### src/rtl/itl_rx_wr_ctrl.sv
// itl_rx_wr_ctrl: fills the RX deinterleaver memory with one PB of symbol pairs,
// then replays the address sweep so the memory emits original and deinterleaved data.
`default_nettype none

module itl_rx_wr_ctrl #(
   parameter int D_WIDTH   = 2,
   parameter int A_WIDTH   = 12,
   parameter int OFS_PB16  = 0,
   parameter int OFS_PB136 = 64,
   parameter int OFS_PB520 = 608
) (
   input  logic               clk,
   input  logic               rst,
   input  logic               start,
   input  logic [1:0]         pb_size,
   input  logic               s_valid,
   output logic               s_ready,
   input  logic [D_WIDTH-1:0] s_data,
   input  logic               s_last,
   output logic [D_WIDTH-1:0] wdata,
   output logic [A_WIDTH-1:0] waddr,
   output logic               wen,
   output logic               din_vld,
   output logic [A_WIDTH-1:0] pb_offset,
   output logic               busy,
   output logic               done,
   output logic               err
);

   typedef enum logic [1:0] {
      ST_IDLE  = 2'd0,
      ST_WRITE = 2'd1,
      ST_GAP   = 2'd2,
      ST_READ  = 2'd3
   } state_t;

   state_t               state_q, state_d;
   logic [A_WIDTH-1:0]   cnt_q, cnt_d;
   logic [1:0]           size_q, size_d;
   logic                 s_ready_q, s_ready_d;
   logic                 wen_q, wen_d;
   logic [D_WIDTH-1:0]   wdata_q, wdata_d;
   logic [A_WIDTH-1:0]   waddr_q, waddr_d;
   logic                 din_vld_q, din_vld_d;
   logic [A_WIDTH-1:0]   pb_offset_q, pb_offset_d;
   logic                 busy_q, busy_d;
   logic                 done_q, done_d;
   logic                 err_q, err_d;
   logic [A_WIDTH-1:0]   last_idx;
   logic                 accept;

   function automatic logic [A_WIDTH-1:0] ofs_of(input logic [1:0] sz);
      case (sz)
         2'd0:    return A_WIDTH'(OFS_PB16);
         2'd1:    return A_WIDTH'(OFS_PB136);
         default: return A_WIDTH'(OFS_PB520);
      endcase
   endfunction

   always_comb begin
      case (size_q)
         2'd0:    last_idx = A_WIDTH'(63);
         2'd1:    last_idx = A_WIDTH'(543);
         default: last_idx = A_WIDTH'(2079);
      endcase
   end

   assign accept = (state_q == ST_WRITE) && s_valid && s_ready_q;

   always_comb begin
      state_d     = state_q;
      cnt_d       = cnt_q;
      size_d      = size_q;
      s_ready_d   = 1'b0;
      wen_d       = 1'b0;
      wdata_d     = wdata_q;
      waddr_d     = waddr_q;
      din_vld_d   = 1'b0;
      pb_offset_d = pb_offset_q;
      busy_d      = 1'b0;
      done_d      = 1'b0;
      err_d       = err_q;

      case (state_q)
         ST_IDLE: begin
            // busy_q is still high during the done cycle; a start there is ignored
            if (start && !busy_q) begin
               if (pb_size == 2'd3) begin
                  err_d = 1'b1;
               end else begin
                  size_d      = pb_size;
                  pb_offset_d = ofs_of(pb_size);
                  err_d       = 1'b0;
                  cnt_d       = '0;
                  s_ready_d   = 1'b1;
                  busy_d      = 1'b1;
                  state_d     = ST_WRITE;
               end
            end
         end
         ST_WRITE: begin
            busy_d    = 1'b1;
            s_ready_d = 1'b1;
            if (accept) begin
               if (cnt_q == last_idx) begin
                  wen_d     = 1'b1;
                  wdata_d   = s_data;
                  waddr_d   = cnt_q;
                  s_ready_d = 1'b0;
                  state_d   = ST_GAP;
                  if (!s_last) err_d = 1'b1;
               end else if (s_last) begin
                  err_d     = 1'b1;
                  s_ready_d = 1'b0;
                  busy_d    = 1'b0;
                  state_d   = ST_IDLE;
               end else begin
                  wen_d   = 1'b1;
                  wdata_d = s_data;
                  waddr_d = cnt_q;
                  cnt_d   = cnt_q + A_WIDTH'(1);
               end
            end
         end
         ST_GAP: begin
            busy_d  = 1'b1;
            cnt_d   = '0;
            state_d = ST_READ;
         end
         ST_READ: begin
            busy_d    = 1'b1;
            din_vld_d = 1'b1;
            waddr_d   = cnt_q;
            if (cnt_q == last_idx) begin
               done_d  = 1'b1;
               state_d = ST_IDLE;
            end else begin
               cnt_d = cnt_q + A_WIDTH'(1);
            end
         end
         default: state_d = ST_IDLE;
      endcase
   end

   always_ff @(posedge clk) begin
      if (rst) begin
         state_q     <= ST_IDLE;
         cnt_q       <= '0;
         size_q      <= '0;
         s_ready_q   <= 1'b0;
         wen_q       <= 1'b0;
         wdata_q     <= '0;
         waddr_q     <= '0;
         din_vld_q   <= 1'b0;
         pb_offset_q <= '0;
         busy_q      <= 1'b0;
         done_q      <= 1'b0;
         err_q       <= 1'b0;
      end else begin
         state_q     <= state_d;
         cnt_q       <= cnt_d;
         size_q      <= size_d;
         s_ready_q   <= s_ready_d;
         wen_q       <= wen_d;
         wdata_q     <= wdata_d;
         waddr_q     <= waddr_d;
         din_vld_q   <= din_vld_d;
         pb_offset_q <= pb_offset_d;
         busy_q      <= busy_d;
         done_q      <= done_d;
         err_q       <= err_d;
      end
   end

   assign s_ready   = s_ready_q;
   assign wen       = wen_q;
   assign wdata     = wdata_q;
   assign waddr     = waddr_q;
   assign din_vld   = din_vld_q;
   assign pb_offset = pb_offset_q;
   assign busy      = busy_q;
   assign done      = done_q;
   assign err       = err_q;

endmodule

`default_nettype wire

### config.mk
export PLATFORM = asap7
export DESIGN_NAME = itl_rx_wr_ctrl
export DESIGN_NICKNAME = d
export VERILOG_FILES = /design/src/rtl/itl_rx_wr_ctrl.sv
export SDC_FILE = /design/constraint.sdc
export NUM_CORES = 1
export LEC_CHECK = 0
export ABC_CLOCK_PERIOD_IN_PS = 490
export BUFFER_PORTS_ARGS = -buffer_cell BUFx2_ASAP7_75t_R
export CAP_MARGIN = 5
export CORE_UTILIZATION = 56
export CORNER = WC
export DETAILED_ROUTE_END_ITERATION = 8
export PLACE_DENSITY = 0.8
export SYNTH_ARGS = -nofsm -noshare
export SYNTH_HDL_FRONTEND = slang
export SYNTH_SLANG_ARGS = --single-unit
export TNS_END_PERCENT = 5
### constraint.sdc
# times in ps, capacitances in fF
create_clock -name clk -period 490 [get_ports clk]
set_input_delay 49 -clock clk [delete_from_list [all_inputs] [get_ports clk]]
set_output_delay 49 -clock clk [all_outputs]
set_load 10 [all_outputs]
# Yosys cells after proc, flatten, opt, wreduce, memory -nomap -nowiden
# Cells that the tools add are included.
# W data, S select, Z words.
[classes]
eq_ne = 18
reduce_logical = 18
bitwise = 4
mux = 40
add_sub_neg = 1
[op_table]
columns = ["operator", "n"]
rows = [
  ["$mux W12", 9],
  ["$pmux W12 S2", 2],
  ["$pmux W12 S4", 1],
  ["$pmux W10 S2", 1],
  ["$mux W2", 8],
  ["$mux W1", 15],
  ["$ne A2 B2 Y1 const B", 7],
  ["$add A12 B1 Y12 const B", 1],
  ["$eq A12 B12 Y1", 1],
  ["$reduce_and A5 Y1", 2],
  ["$reduce_and A3 Y1", 3],
  ["$pmux W2 S4", 1],
  ["$eq A2 B1 Y1 const B", 3],
  ["$eq A2 B2 Y1 const B", 3],
  ["$logic_not A2 Y1", 3],
  ["$ne A3 B2 Y1 const B", 2],
  ["$reduce_and A6 Y1", 1],
  ["$not A1 Y1", 4],
  ["$pmux W1 S2", 2],
  ["$reduce_bool A2 Y1", 2],
  ["$reduce_or A2 Y1", 2],
  ["$logic_and A1 B1 Y1", 3],
  ["$ne A3 B3 Y1 const B", 1],
  ["$pmux W1 S3", 1],
  ["3 further kinds", 3],
]
[totals]
output_inout_bits = 32
input_bits = 9
register_bits = 48

# Depth between registers and ports, before layout
# Gate-level depths: netlist (run 1).
[logic_depth]
depth_word = 6
depth_mapped = 8
depth_no_buf = 5

# Least setup slack after synthesis (run 1)
# No wires, ideal clock.
[synth_path]
path_type = "flip-flop to flip-flop"
startpoint = "reg s_ready_q, in the netlist s_ready"
endpoint = "reg cnt_q[10]"
path_slack_ps = 36.6
t_required_ps = 460.0
stages_incl_launch_ff = 7
setup_ps = 30.0
arrival_time_ps = 423.3
cell_sequence = "DFFHQNx1 INVx1 AO211x2 AND2x2 BUFx2 AND3x1 AO221x1"
[synth_via]
elab_chain_cells = 3
[synth_lines]
columns = ["item", "line", "text"]
rows = [
  ["start, declared", "40", "logic s_ready_q, s_ready_d;"],
  ["start signal, assigned", "163", "s_ready_q <= s_ready_d;"],
  ["$logic_and A1 B1 Y1", "68", "assign accept = (state_q == ST_WRITE) && s_valid && s_ready_q;"],
  ["$ne A2 B2 Y1 (no line)", "n/a", ""],
  ["$reduce_and A6 Y1 (no line)", "n/a", ""],
  ["end signal, assigned", "161", "cnt_q <= cnt_d;"],
  ["end, declared", "38", "logic [A_WIDTH-1:0] cnt_q, cnt_d;"],
]
# No other way between the ends.
# A chain may end at the register's enable or synchronous reset.

# Final worst setup path (run 1)
[layout_path]
startpoint = "reg cnt_q[1]"
endpoint = "reg waddr_q[0], in the netlist waddr[0]"
[layout_via]
elab_chain_cells = 4
word_cells_on_any_way = 6
classes_between = "eq/ne (2); mux (3); reduce/logical (1)"
[layout_lines]
columns = ["item", "line", "text"]
rows = [
  ["$eq A12 B12 Y1 *", "105", "if (cnt_q == last_idx) begin"],
  ["$mux W12", "105", ""],
  ["$mux W12", "104", "if (accept) begin"],
  ["$pmux W12 S2", "84", "case (state_q)"],
  ["end signal, assigned", "166", "waddr_q <= waddr_d;"],
  ["end, declared", "43", "logic [A_WIDTH-1:0] waddr_q, waddr_d;"],
]
# Every way passes the cells marked *; elsewhere a longest branch is shown, timed or not. The select of a mux whose other input is x is not followed.

==> results of run 1 <==
## synthesized netlist by cell type (3+ instances only)
cell type / instances / area share [%]
OR5x1: 3 / 1.1
INVx1: 41 / 5.4
OAI21x1: 6 / 2.1
BUFx4f: 4 / 1.4
OR4x1: 4 / 1.2
AO21x1: 5 / 1.3
NOR2x1: 17 / 4.5
AND3x1: 7 / 1.9
OR3x1: 15 / 4.0
AND2x2: 9 / 2.4
AO221x1: 6 / 2.7
BUFx6f: 3 / 1.3
AOI211x1: 20 / 11
NAND2x1: 7 / 1.9
AND4x1: 11 / 3.4
DFFHQNx1: 37 / 33
AOI21x1: 3 / 1.1
OA211x2: 16 / 5.7
BUFx2: 26 / 5.7
OA21x2: 5 / 1.5
## cell usage in the layout (no fill, tap or decap), types with 7 or more instances in the layout
cell,Yosys,layout
TIELOx1,1,9
AND2x2,9,9
AOI211x1,20,20
DFFHQNx1,37,37
NOR2x1,17,17
AND3x1,7,7
OA211x2,16,16
BUFx2,26,52
NAND2x1,7,7
AND4x1,11,11
INVx1,41,41
OR3x1,15,15
## worst max-delay path: stages, from the launching register on
cell	delay, ps
DFFHQNx1	120
NOR3x1	44
AND4x1	63
OA21x2	83
OAI21x1	30
BUFx2	50
AOI211x1	27
## state kept, by name, indices dropped and copies added, names as in the netlist
register / cells
cnt_q: 12
waddr: 12
pb_offset: 2
state_q: 2
wdata: 2
busy: 1
din_vld: 1
done: 1
err: 1
s_ready: 1
size_q: 1
wen: 1
## per-layer routing
layer	wire, um	global-route usage, %	share of wire (%)	up-vias
M7	0	0	0	-
M6	0	0	0	0
M1	-	-	-	963
M4	54	2.793	8.9	35
M5	33	3.382	5.5	0
M2	235	18.61	39	1255
M3	283	16.39	47	159
## power groups by stage
stage	registers [mW]	clock network (mW)	logic, mW
3_5_place_dp	0.0865	0	0.0644
2_1_floorplan	0.0849	0	0.0596
6_report	0.0833	0.0441	0.0649
3_3_place_gp	0.0864	0	0.0643
4_1_cts	0.0834	0.0444	0.0649
5_1_grt	0.0838	0.0463	0.0673
## final cells by class
class	instances	area [um^2]
timing repair buffer	47	3.426
sequential	37	10.79
tie	9	0.3937
inverter	42	1.895
tap	56	1.633
fill	309	21.24
clock buffer	8	0.8019
multi-input combinational	152	17.38
## worst max-delay path by stage
stage / from / to / slack [ps] / cells past startpoint
6_report: cnt_q[1] / waddr[0] / 38 / 6
2_1_floorplan: s_ready / cnt_q[10] / 37 / 6
5_1_grt: cnt_q[1] / waddr[2] / 22 / 6
4_1_cts: cnt_q[1] / cnt_q[11] / 39 / 5
3_3_place_gp: cnt_q[1] / cnt_q[11] / 52 / 5
3_5_place_dp: cnt_q[1] / cnt_q[11] / 49 / 5
## metrics by stage
stage	std cells	utilization (%)	instance area, um^2	total power [mW]
after global placement	341	61.45	35.37	0.1507
final	351	63.10	36.32	0.1924
after CTS	351	63.10	36.32	0.1926
after floorplan	274	-	33.34	0.1445
after detailed placement	341	61.45	35.37	0.1509
after global routing	351	63.10	36.32	0.1975
## cells by family (layout without fill, tap and decap cells)
kind of cell,Yosys count,after routing,share of synthesized area [%]
other cells,1,9,0.1326
simple gates,84,84,24.22
buf+inv,76,97,14.49
compound gates,66,66,27.49
xor+xnor,2,2,0.9722
flops,37,37,32.70
==> summary.md, run 1 <==
| Metric | Value |
|---|---|
| Layout Nets | 303 |
| Reg-to-reg slack, setup | 38 ps |
| Internal | 0.1200 mW |
| Max Slew Vio Count | 0 |
| Library cells used by synthesis | 35 |
| Reg2Reg Depth | 6 |
| Cell count after synthesis | 266 |
| Largest net degree at the start of global routing | 21 |
| Critical Path End Type | flip-flop |
| All-Layer GR Usage | 8.436% |
| CTS Buffer Depth | 2 |
| Power share of the combinational group | 33.8% |
| Min Tclk post-route | 451.8 ps |
| Hpwl dp | 432.4 um |
| I/O pin count | 41 |
| Setup WS post-layout | 38.16 ps |
| Full die area | 93.61 um^2 |
| Leakage power | 436.3 nW |
| CP arrival | 505 ps |
| Worst hold path class | in -> reg |
| Register area share after synthesis | 32.70% |
| Post-CTS setup buffer count | 0 |
| First-pass GRT wire length | 990 um |
| Hold_buf cts | 2 |
| Clk_skew | 7.608 ps |
| Post-synthesis sequential element count | 37 |
| Gr ovfl total | 0 |
| P per Cell Area | 5297 nW/um^2 |
| Via count | 2,412 |
| Final wirelength | 605 um |
| Hold WS | 16.11 ps |
| Final RePlAce weighted congestion | 0.5032 |
| Reg clk slew, reported paths | 54 ps |
| Clock insertion delay at the later pin of the skew report | 79 ps |
| Worst setup path category | reg -> reg |
| Iter 0 DRT Violations | 79 |
| Vias/cell | 6.872 |
| CP Launch Type | flip-flop |
| Place WS | 48.65 ps |
| CTS resizes | 0 |
| Area growth from synthesis to layout | 10.07% |
| Least-Margin Pin Slew | 152.5 ps |
| Flop pwr share | 43.3% |
| WP data required | 543 ps |
| Synth async-reset ratio | 0% |
| Synthesized area | 33.00 um^2 |
| Final TNS setup | 0 ps |
| Die Height | 9.675 um |
| Clock Tree Root | BUFx2 |
| Switching Share | 37.37% |
| Sink Count | 37 |
| Maximum fanout along the worst path | 20 |
| Worst Hold Depth | 2 |
| # diodes | 0 |
| Period utilization | 92.21% |
| Status | finished clean |
| R2r endpoint | waddr[0] |
| Starting Density | 57.32% |
| Clk pwr share | 22.9% |
| Top FF cell, synth | DFFHQNx1 |
| Post-DRT Antenna Nets | 0 |
| CTS tree | done |
| Worst slew margin | 52.33% |
| Syn avg cell area | 0.1240 um^2 |
| Max Clock Freq | 2.213 GHz |
| Core box area | 57.56 um^2 |
| Peak supply drop | 1.358 mV |
| Vias in the first global route | 2,261 |
| Port-buffer cells | 31 |
| Unrepaired setup endpoints after global routing | false |
| Site Rows | 28 |
| Ys Warns | 1 |
| H-tree depth | 2 |
| WHS Endpoint | pb_offset[5] |
| Inserted Clock Buffers | 5 |
| Fraction of layout cells with a size suffix above 1 | 33.56% |
| Die X | 9.675 um |
| DR WL/cell | 1.724 um |
| Switching power | 0.07189 mW |
| R2r startpoint | cnt_q[1] |
| Hold Vio Cnt, Final | 0 |
| Remaining DRCs | 0 |
| Max-Cap Viols | 0 |
| TritonRoute pass-1 iters | 4 |
| Final setup vio count | 0 |
| Hold_sp | pb_size[1] |
No activity file was read; power rests on OpenSTA's default activity.
==> run 2: changes to the inputs <==
Settings changed: ABC_AREA set to 1, PLACE_DENSITY 0.8 to 0.81, SKIP_LAST_GASP set to 1.
==> run 2 against run 1 <==
  * Highest routed layer unchanged
  * Worst setup slack worse by 7.5 ps
  * Critical path depth up 3
  * Synthesized cell count down 2.6%
  * Clock power down 17%
  * Design area down 4.0%
  * First-iteration DRC count down 72%
  * Sequential cell count unchanged
  * Critical endpoint is now cnt_q[2]
==> summary.md, run 2 <==
| Metric | Value |
|---|---|
| Vias in the first global route | 1,924 |
| Largest net degree at the start of global routing | 24 |
| Area growth from synthesis to layout | 12.73% |
| Filler cell count | 306 |
| Iter 0 DRT Violations | 22 |
| Max Clock Freq | 2.177 GHz |
| Least-Margin Pin Slew | 132.1 ps |
| I/O pin count | 41 |
| Post-synth top area share | 34.89% |
| Most frequent cells in the layout | INVx1, BUFx2, DFFHQNx1 |
| # diodes | 0 |
| Finished Core Util | 64.64% |
| Clock Tree Root | BUFx2 |
| All-Layer GR Usage | 6.830% |
| Leakage power | 437.1 nW |
| Cell count after synthesis | 259 |
| Final RePlAce weighted congestion | 0.5037 |
| Die Height | 9.431 um |
| Hold WS | 16.41 ps |
| Final setup vio count | 0 |
| CP Launch Type | flip-flop |
| Main area contributors after synthesis | DFFHQNx1, AOI21x1, OAI21x1, NAND2x1, INVx1 |
| M4 wire length | 35 um |
| Commonest non-fill, non-tap cell in the layout | INVx1 |
| Post-DRT Antenna Nets | 0 |
| Gr ovfl total | 0 |
| Remaining DRCs | 0 |
| Synth async-reset ratio | 0% |
| Synthesized area | 30.92 um^2 |
| Die X | 9.431 um |
| Fraction of layout cells with a size suffix above 1 | 29.15% |
| Max Slew Vio Count | 0 |
| Delay of the slowest critical-path stage | 128 ps |
| Min Tclk post-route | 459.3 ps |
| Cell taking the most area after synthesis | DFFHQNx1 |
| Critical Path End Type | flip-flop |
| Final wirelength | 463 um |
| P per Cell Area | 5048 nW/um^2 |
| Syn avg cell area | 0.1194 um^2 |
| Layout Nets | 303 |
| Unrepaired setup endpoints after global routing | false |
| Clk_skew | 10.58 ps |
| Ys Warns | 1 |
| Inserted Clock Buffers | 5 |
| Via count | 1,970 |
| Peak supply drop | 1.193 mV |
| Maximum fanout along the worst path | 6 |
| Hold_buf cts | 2 |
| Worst slew margin | 58.71% |
| Power Total | 0.1760 mW |
| M3 WL post-DR | 223 um |
| Max-Cap Viols | 0 |
| CP arrival | 518 ps |
| TritonRoute pass-1 iters | 3 |
| Starting Density | 57.34% |
| Synth top cells by count | INVx1, DFFHQNx1, AOI21x1, NAND2x1, OAI21x1 |
| Clock insertion delay at the later pin of the skew report | 81 ps |
| Slowest CP cell | DFFHQNx1 |
| M2 WL | 176 um |
| Core box area | 53.93 um^2 |
| Period utilization | 93.74% |
| Multi-input logic area | 16.39 um^2 |
| Vias/cell | 5.645 |
| Library cells used by synthesis | 27 |
| Port-buffer cells | 31 |
| Reg clk slew, reported paths | 52 ps |
| CTS Buffer Depth | 2 |
| Status | finished clean |
| Crit-path cells | INVx5, NAND2x2, NOR2x1, AOI21x1, NAND2x1, AOI21x1, BUFx2, AOI21x1, NOR2x1 |
| Count leader, synth | INVx1 |
| WP data required | 549 ps |
| Final TNS setup | 0 ps |
| Worst hold path class | in -> reg |
| Worst setup path category | reg -> reg |
| Hold Vio Cnt, Final | 0 |
| Full die area | 88.94 um^2 |
| Hpwl dp | 374 um |
| Sink Count | 37 |
| H-tree depth | 2 |
| Post-synthesis sequential element count | 37 |
| Register area | 10.79 um^2 |
| CTS resizes | 0 |
| CTS tree | done |
| First-pass GRT wire length | 788 um |
| DR WL/cell | 1.327 um |
| Register area share after synthesis | 34.89% |
| Most used cell, CP | AOI21x1 |
| Site Rows | 27 |
| Post-CTS setup buffer count | 0 |
| Top FF cell, synth | DFFHQNx1 |
[run 2: changes by cell type in the layout (fill, tap and decap cells not counted), sizes merged, moves of 10 or more]
cell,change
OR3,-17
OA211,-16
AOI211,-20
AOI21,+31
OAI21,+16
NAND2,+24
AND4,-12
BUF,-10
[run 2: metrics by stage]
step / worst slack (ps) / instance area (um^2) / cells
2_1_floorplan: 44.28 / 31.27 / 267
3_3_place_gp: 48.80 / 34.09 / 339
3_5_place_dp: 40.18 / 34.09 / 339
4_1_cts: 29.23 / 34.86 / 349
5_1_grt: 15.53 / 34.86 / 349
6_report: 30.65 / 34.86 / 349
[run 2: kinds of logic after synthesis]
group	share of synthesized area, %
compound gates	25.37
xor+xnor	2.074
buf+inv	11.98
flops	34.89
other cells	0.1414
simple gates	25.55
[run 2: area by class of cell]
class | instances | share of cell area [%]
Multi-Input combinational cell | 155 | 47.01
Clock buffer | 7 | 1.589
Clock inverter | 1 | 0.2091
Inverter | 48 | 6.399
Tap cell | 54 | 4.517
Sequential cell | 37 | 30.95
Timing Repair Buffer | 38 | 8.197
Tie cell | 9 | 1.129
[run 2: final timing paths]
path / startpoint / to / slack [ps] / cells past startpoint
min: s_data[0] / wdata[0] / 16 / 4
max reg2reg: state_q[0] / cnt_q[2] / 31 / 9
max: state_q[0] / cnt_q[2] / 31 / 9
min reg2reg: waddr[8] / waddr[8] / 77 / 1
[run 2: critical path: cells and delay by family (launching register included)]
kind | cells | cell delay (ps)
DFF | 1 | 128
AOI/OAI and AO/OA | 3 | 110
buffers and inverters | 2 | 85
and+or+nand+nor | 4 | 115
[run 2: routing by layer]
layer / share of wire, % / track usage (%)
M2: 38 / 13.80
M3: 48 / 13.66
M4: 7.6 / 2.608
M5: 6.0 / 3.165
M6: 0 / 0
M7: 0 / 0
[run 2: power by group]
group | internal (mW) | switching [mW]
registers | 0.0761 | 0.00363
logic | 0.0178 | 0.0415
clock network | 0.0133 | 0.0232
==> run 3: changes to the inputs <==
Settings changed: ABC_CLOCK_PERIOD_IN_PS 490 to 525.
Clock period 490 ps to 525 ps, I/O delays scaled along.
==> run 3 against run 2 <==
  * Design area is 0.54% lower
  * Worst hold slack better by 1.2 ps
  * Clock skew is 0.98 ps lower
  * First-iteration DRC count is 36% higher
  * Wire length is 1.9% lower
  * Clock power is 6.8% lower
  * Sequential share of layout area is 0.17 points higher
  * Critical path depth stayed put
  * Cell count is 0.57% lower
  * Critical path type unchanged
  * Largest cell class unchanged
==> summary.md, run 3 (synthesis results as in run 2) <==
| Metric | Value |
|---|---|
| Clock insertion delay at the later pin of the skew report | 79 ps |
| Die Height | 9.431 um |
| CP Buf/Inv Count | 1 |
| Filler cell count | 305 |
| Clk_skew | 9.600 ps |
| Area growth from synthesis to layout | 12.12% |
| Most frequent cells in the layout | INVx1, BUFx2, DFFHQNx1 |
| Remaining DRCs | 0 |
| Max Clock Freq | 2.068 GHz |
| Full die area | 88.94 um^2 |
| Levels on crit path | 9 |
| Layout Nets | 301 |
| Port-buffer cells | 31 |
| CTS tree | done |
| # diodes | 0 |
| R2r startpoint | state_q[0] |
| Delay of the slowest critical-path stage | 131 ps |
| Worst setup path category | reg -> reg |
| Worst hold path class | in -> reg |
| Core box area | 53.93 um^2 |
| CP arrival | 542 ps |
| Hold_sp | s_last |
| Vias in the first global route | 1,922 |
| Multi-input logic area | 16.39 um^2 |
| Final TNS setup | 0 ps |
| Vias/cell | 5.729 |
| Critical Path End Type | flip-flop |
| Site Rows | 27 |
| Status | finished clean |
| Fraction of layout cells with a size suffix above 1 | 28.67% |
| Hold_buf cts | 2 |
| Max Slew Vio Count | 0 |
| Via count | 1,988 |
| Final wirelength | 454 um |
| Die X | 9.431 um |
| First-pass GRT wire length | 782 um |
| Hpwl dp | 370.3 um |
| CP top delay family | simple AND/OR/NAND/NOR gates |
| Final setup vio count | 0 |
| Maximum fanout along the worst path | 7 |
| Gr ovfl total | 0 |
| Min Tclk post-route | 483.6 ps |
| Unrepaired setup endpoints after global routing | false |
| Iter 0 DRT Violations | 30 |
| All-Layer GR Usage | 6.761% |
| WP data required | 583 ps |
| Period utilization | 92.11% |
| Commonest non-fill, non-tap cell in the layout | INVx1 |
| Max-Cap Viols | 0 |
| R2r endpoint | cnt_q[11] |
| DR WL/cell | 1.308 um |
| P per Cell Area | 4716 nW/um^2 |
| Post-DRT Antenna Nets | 0 |
| Peak supply drop | 1.271 mV |
| Inserted Clock Buffers | 5 |
| Reg-to-reg slack, setup | 41 ps |
| Reg clk slew, reported paths | 54 ps |
| Sink Count | 37 |
| Largest net degree at the start of global routing | 24 |
| Final RePlAce weighted congestion | 0.5129 |
| Reg2Reg Depth | 9 |
| Register area | 10.79 um^2 |
| Worst slew margin | 44.18% |
| Post-CTS setup buffer count | 0 |
| Crit-path cells | INVx5, NAND2x2, NOR2x1, AOI21x1, NAND2x1, AOI21x1, NAND2x1, AND2x4, NOR2x2 |
| CP Launch Type | flip-flop |
| Hold Vio Cnt, Final | 0 |
| Least-Margin Pin Slew | 178.6 ps |
| Critical Path Sink | cnt_q[11] |
| Starting Density | 57.34% |
| CTS Buffer Depth | 2 |
| CTS resizes | 0 |
| Finished Core Util | 64.29% |
| H-tree depth | 2 |
| CP Launch Point | state_q[0] |
| TritonRoute pass-1 iters | 4 |
| Slowest CP cell | DFFHQNx1 |
| Clock Tree Root | BUFx2 |
| I/O pin count | 41 |
| Leakage power | 432.5 nW |
## run 3: cell types whose count changed in the layout (fill, tap and decap cells not counted), sizes merged
| cell | change |
|---|---|
| BUF | -2 |
## run 3: cell type report
type                            instances  area share, %
Multi-Input combinational cell        155          47.27
Tie cell                                9          1.135
Timing Repair Buffer                   36          7.696
Tap cell                               54          4.542
Clock inverter                          1         0.2103
Sequential cell                        37          31.12
Clock buffer                            7          1.598
Inverter                               48          6.434
## run 3: worst reg2reg max path, stage by stage (launching register included)
cell      delay, ps
DFFHQNx1        131
INVx5            35
NAND2x2          28
NOR2x1           34
AOI21x1          39
NAND2x1          36
AOI21x1          69
NAND2x1          38
AND2x4           40
NOR2x2           14
## run 3: worst min-delay path by stage
stage	end	slack, ps	cells past startpoint
2_1_floorplan	wdata[0]	59	2
3_3_place_gp	waddr[3]	78	1
3_5_place_dp	waddr[7]	78	1
4_1_cts	wen	15	3
5_1_grt	wen	15	3
6_report	wen	18	3
## run 3: per-stage QoR
stage / worst slack (ps) / area, um^2 / power, mW / std cells / hold slack (ps)
finish: 41.42 / 34.67 / 0.1635 / 347 / 17.56
global route: 23.35 / 34.67 / 0.1685 / 347 / 14.68
CTS: 39.60 / 34.67 / 0.1641 / 347 / 15.28
detailed placement: 48.66 / 33.90 / 0.1324 / 337 / 78.49
global placement: 62.08 / 33.90 / 0.1321 / 337 / 77.75
floorplan: 79.28 / 31.27 / 0.1272 / 267 / 59.36
## run 3: metal layers
layer	global-route usage, %	up-vias	routed length, um
M4	2.608	37	33
M5	3.067	0	25
M2	13.30	1023	169
M7	0	-	0
M6	0	0	0
M1	-	848	-
M3	13.87	80	225
## run 3: power breakdown
part	switching [mW]	total, mW	internal, mW
clock	0.0216	0.0340	0.0124
combinational	0.0383	0.0549	0.0162
sequential	0.00351	0.0746	0.0710
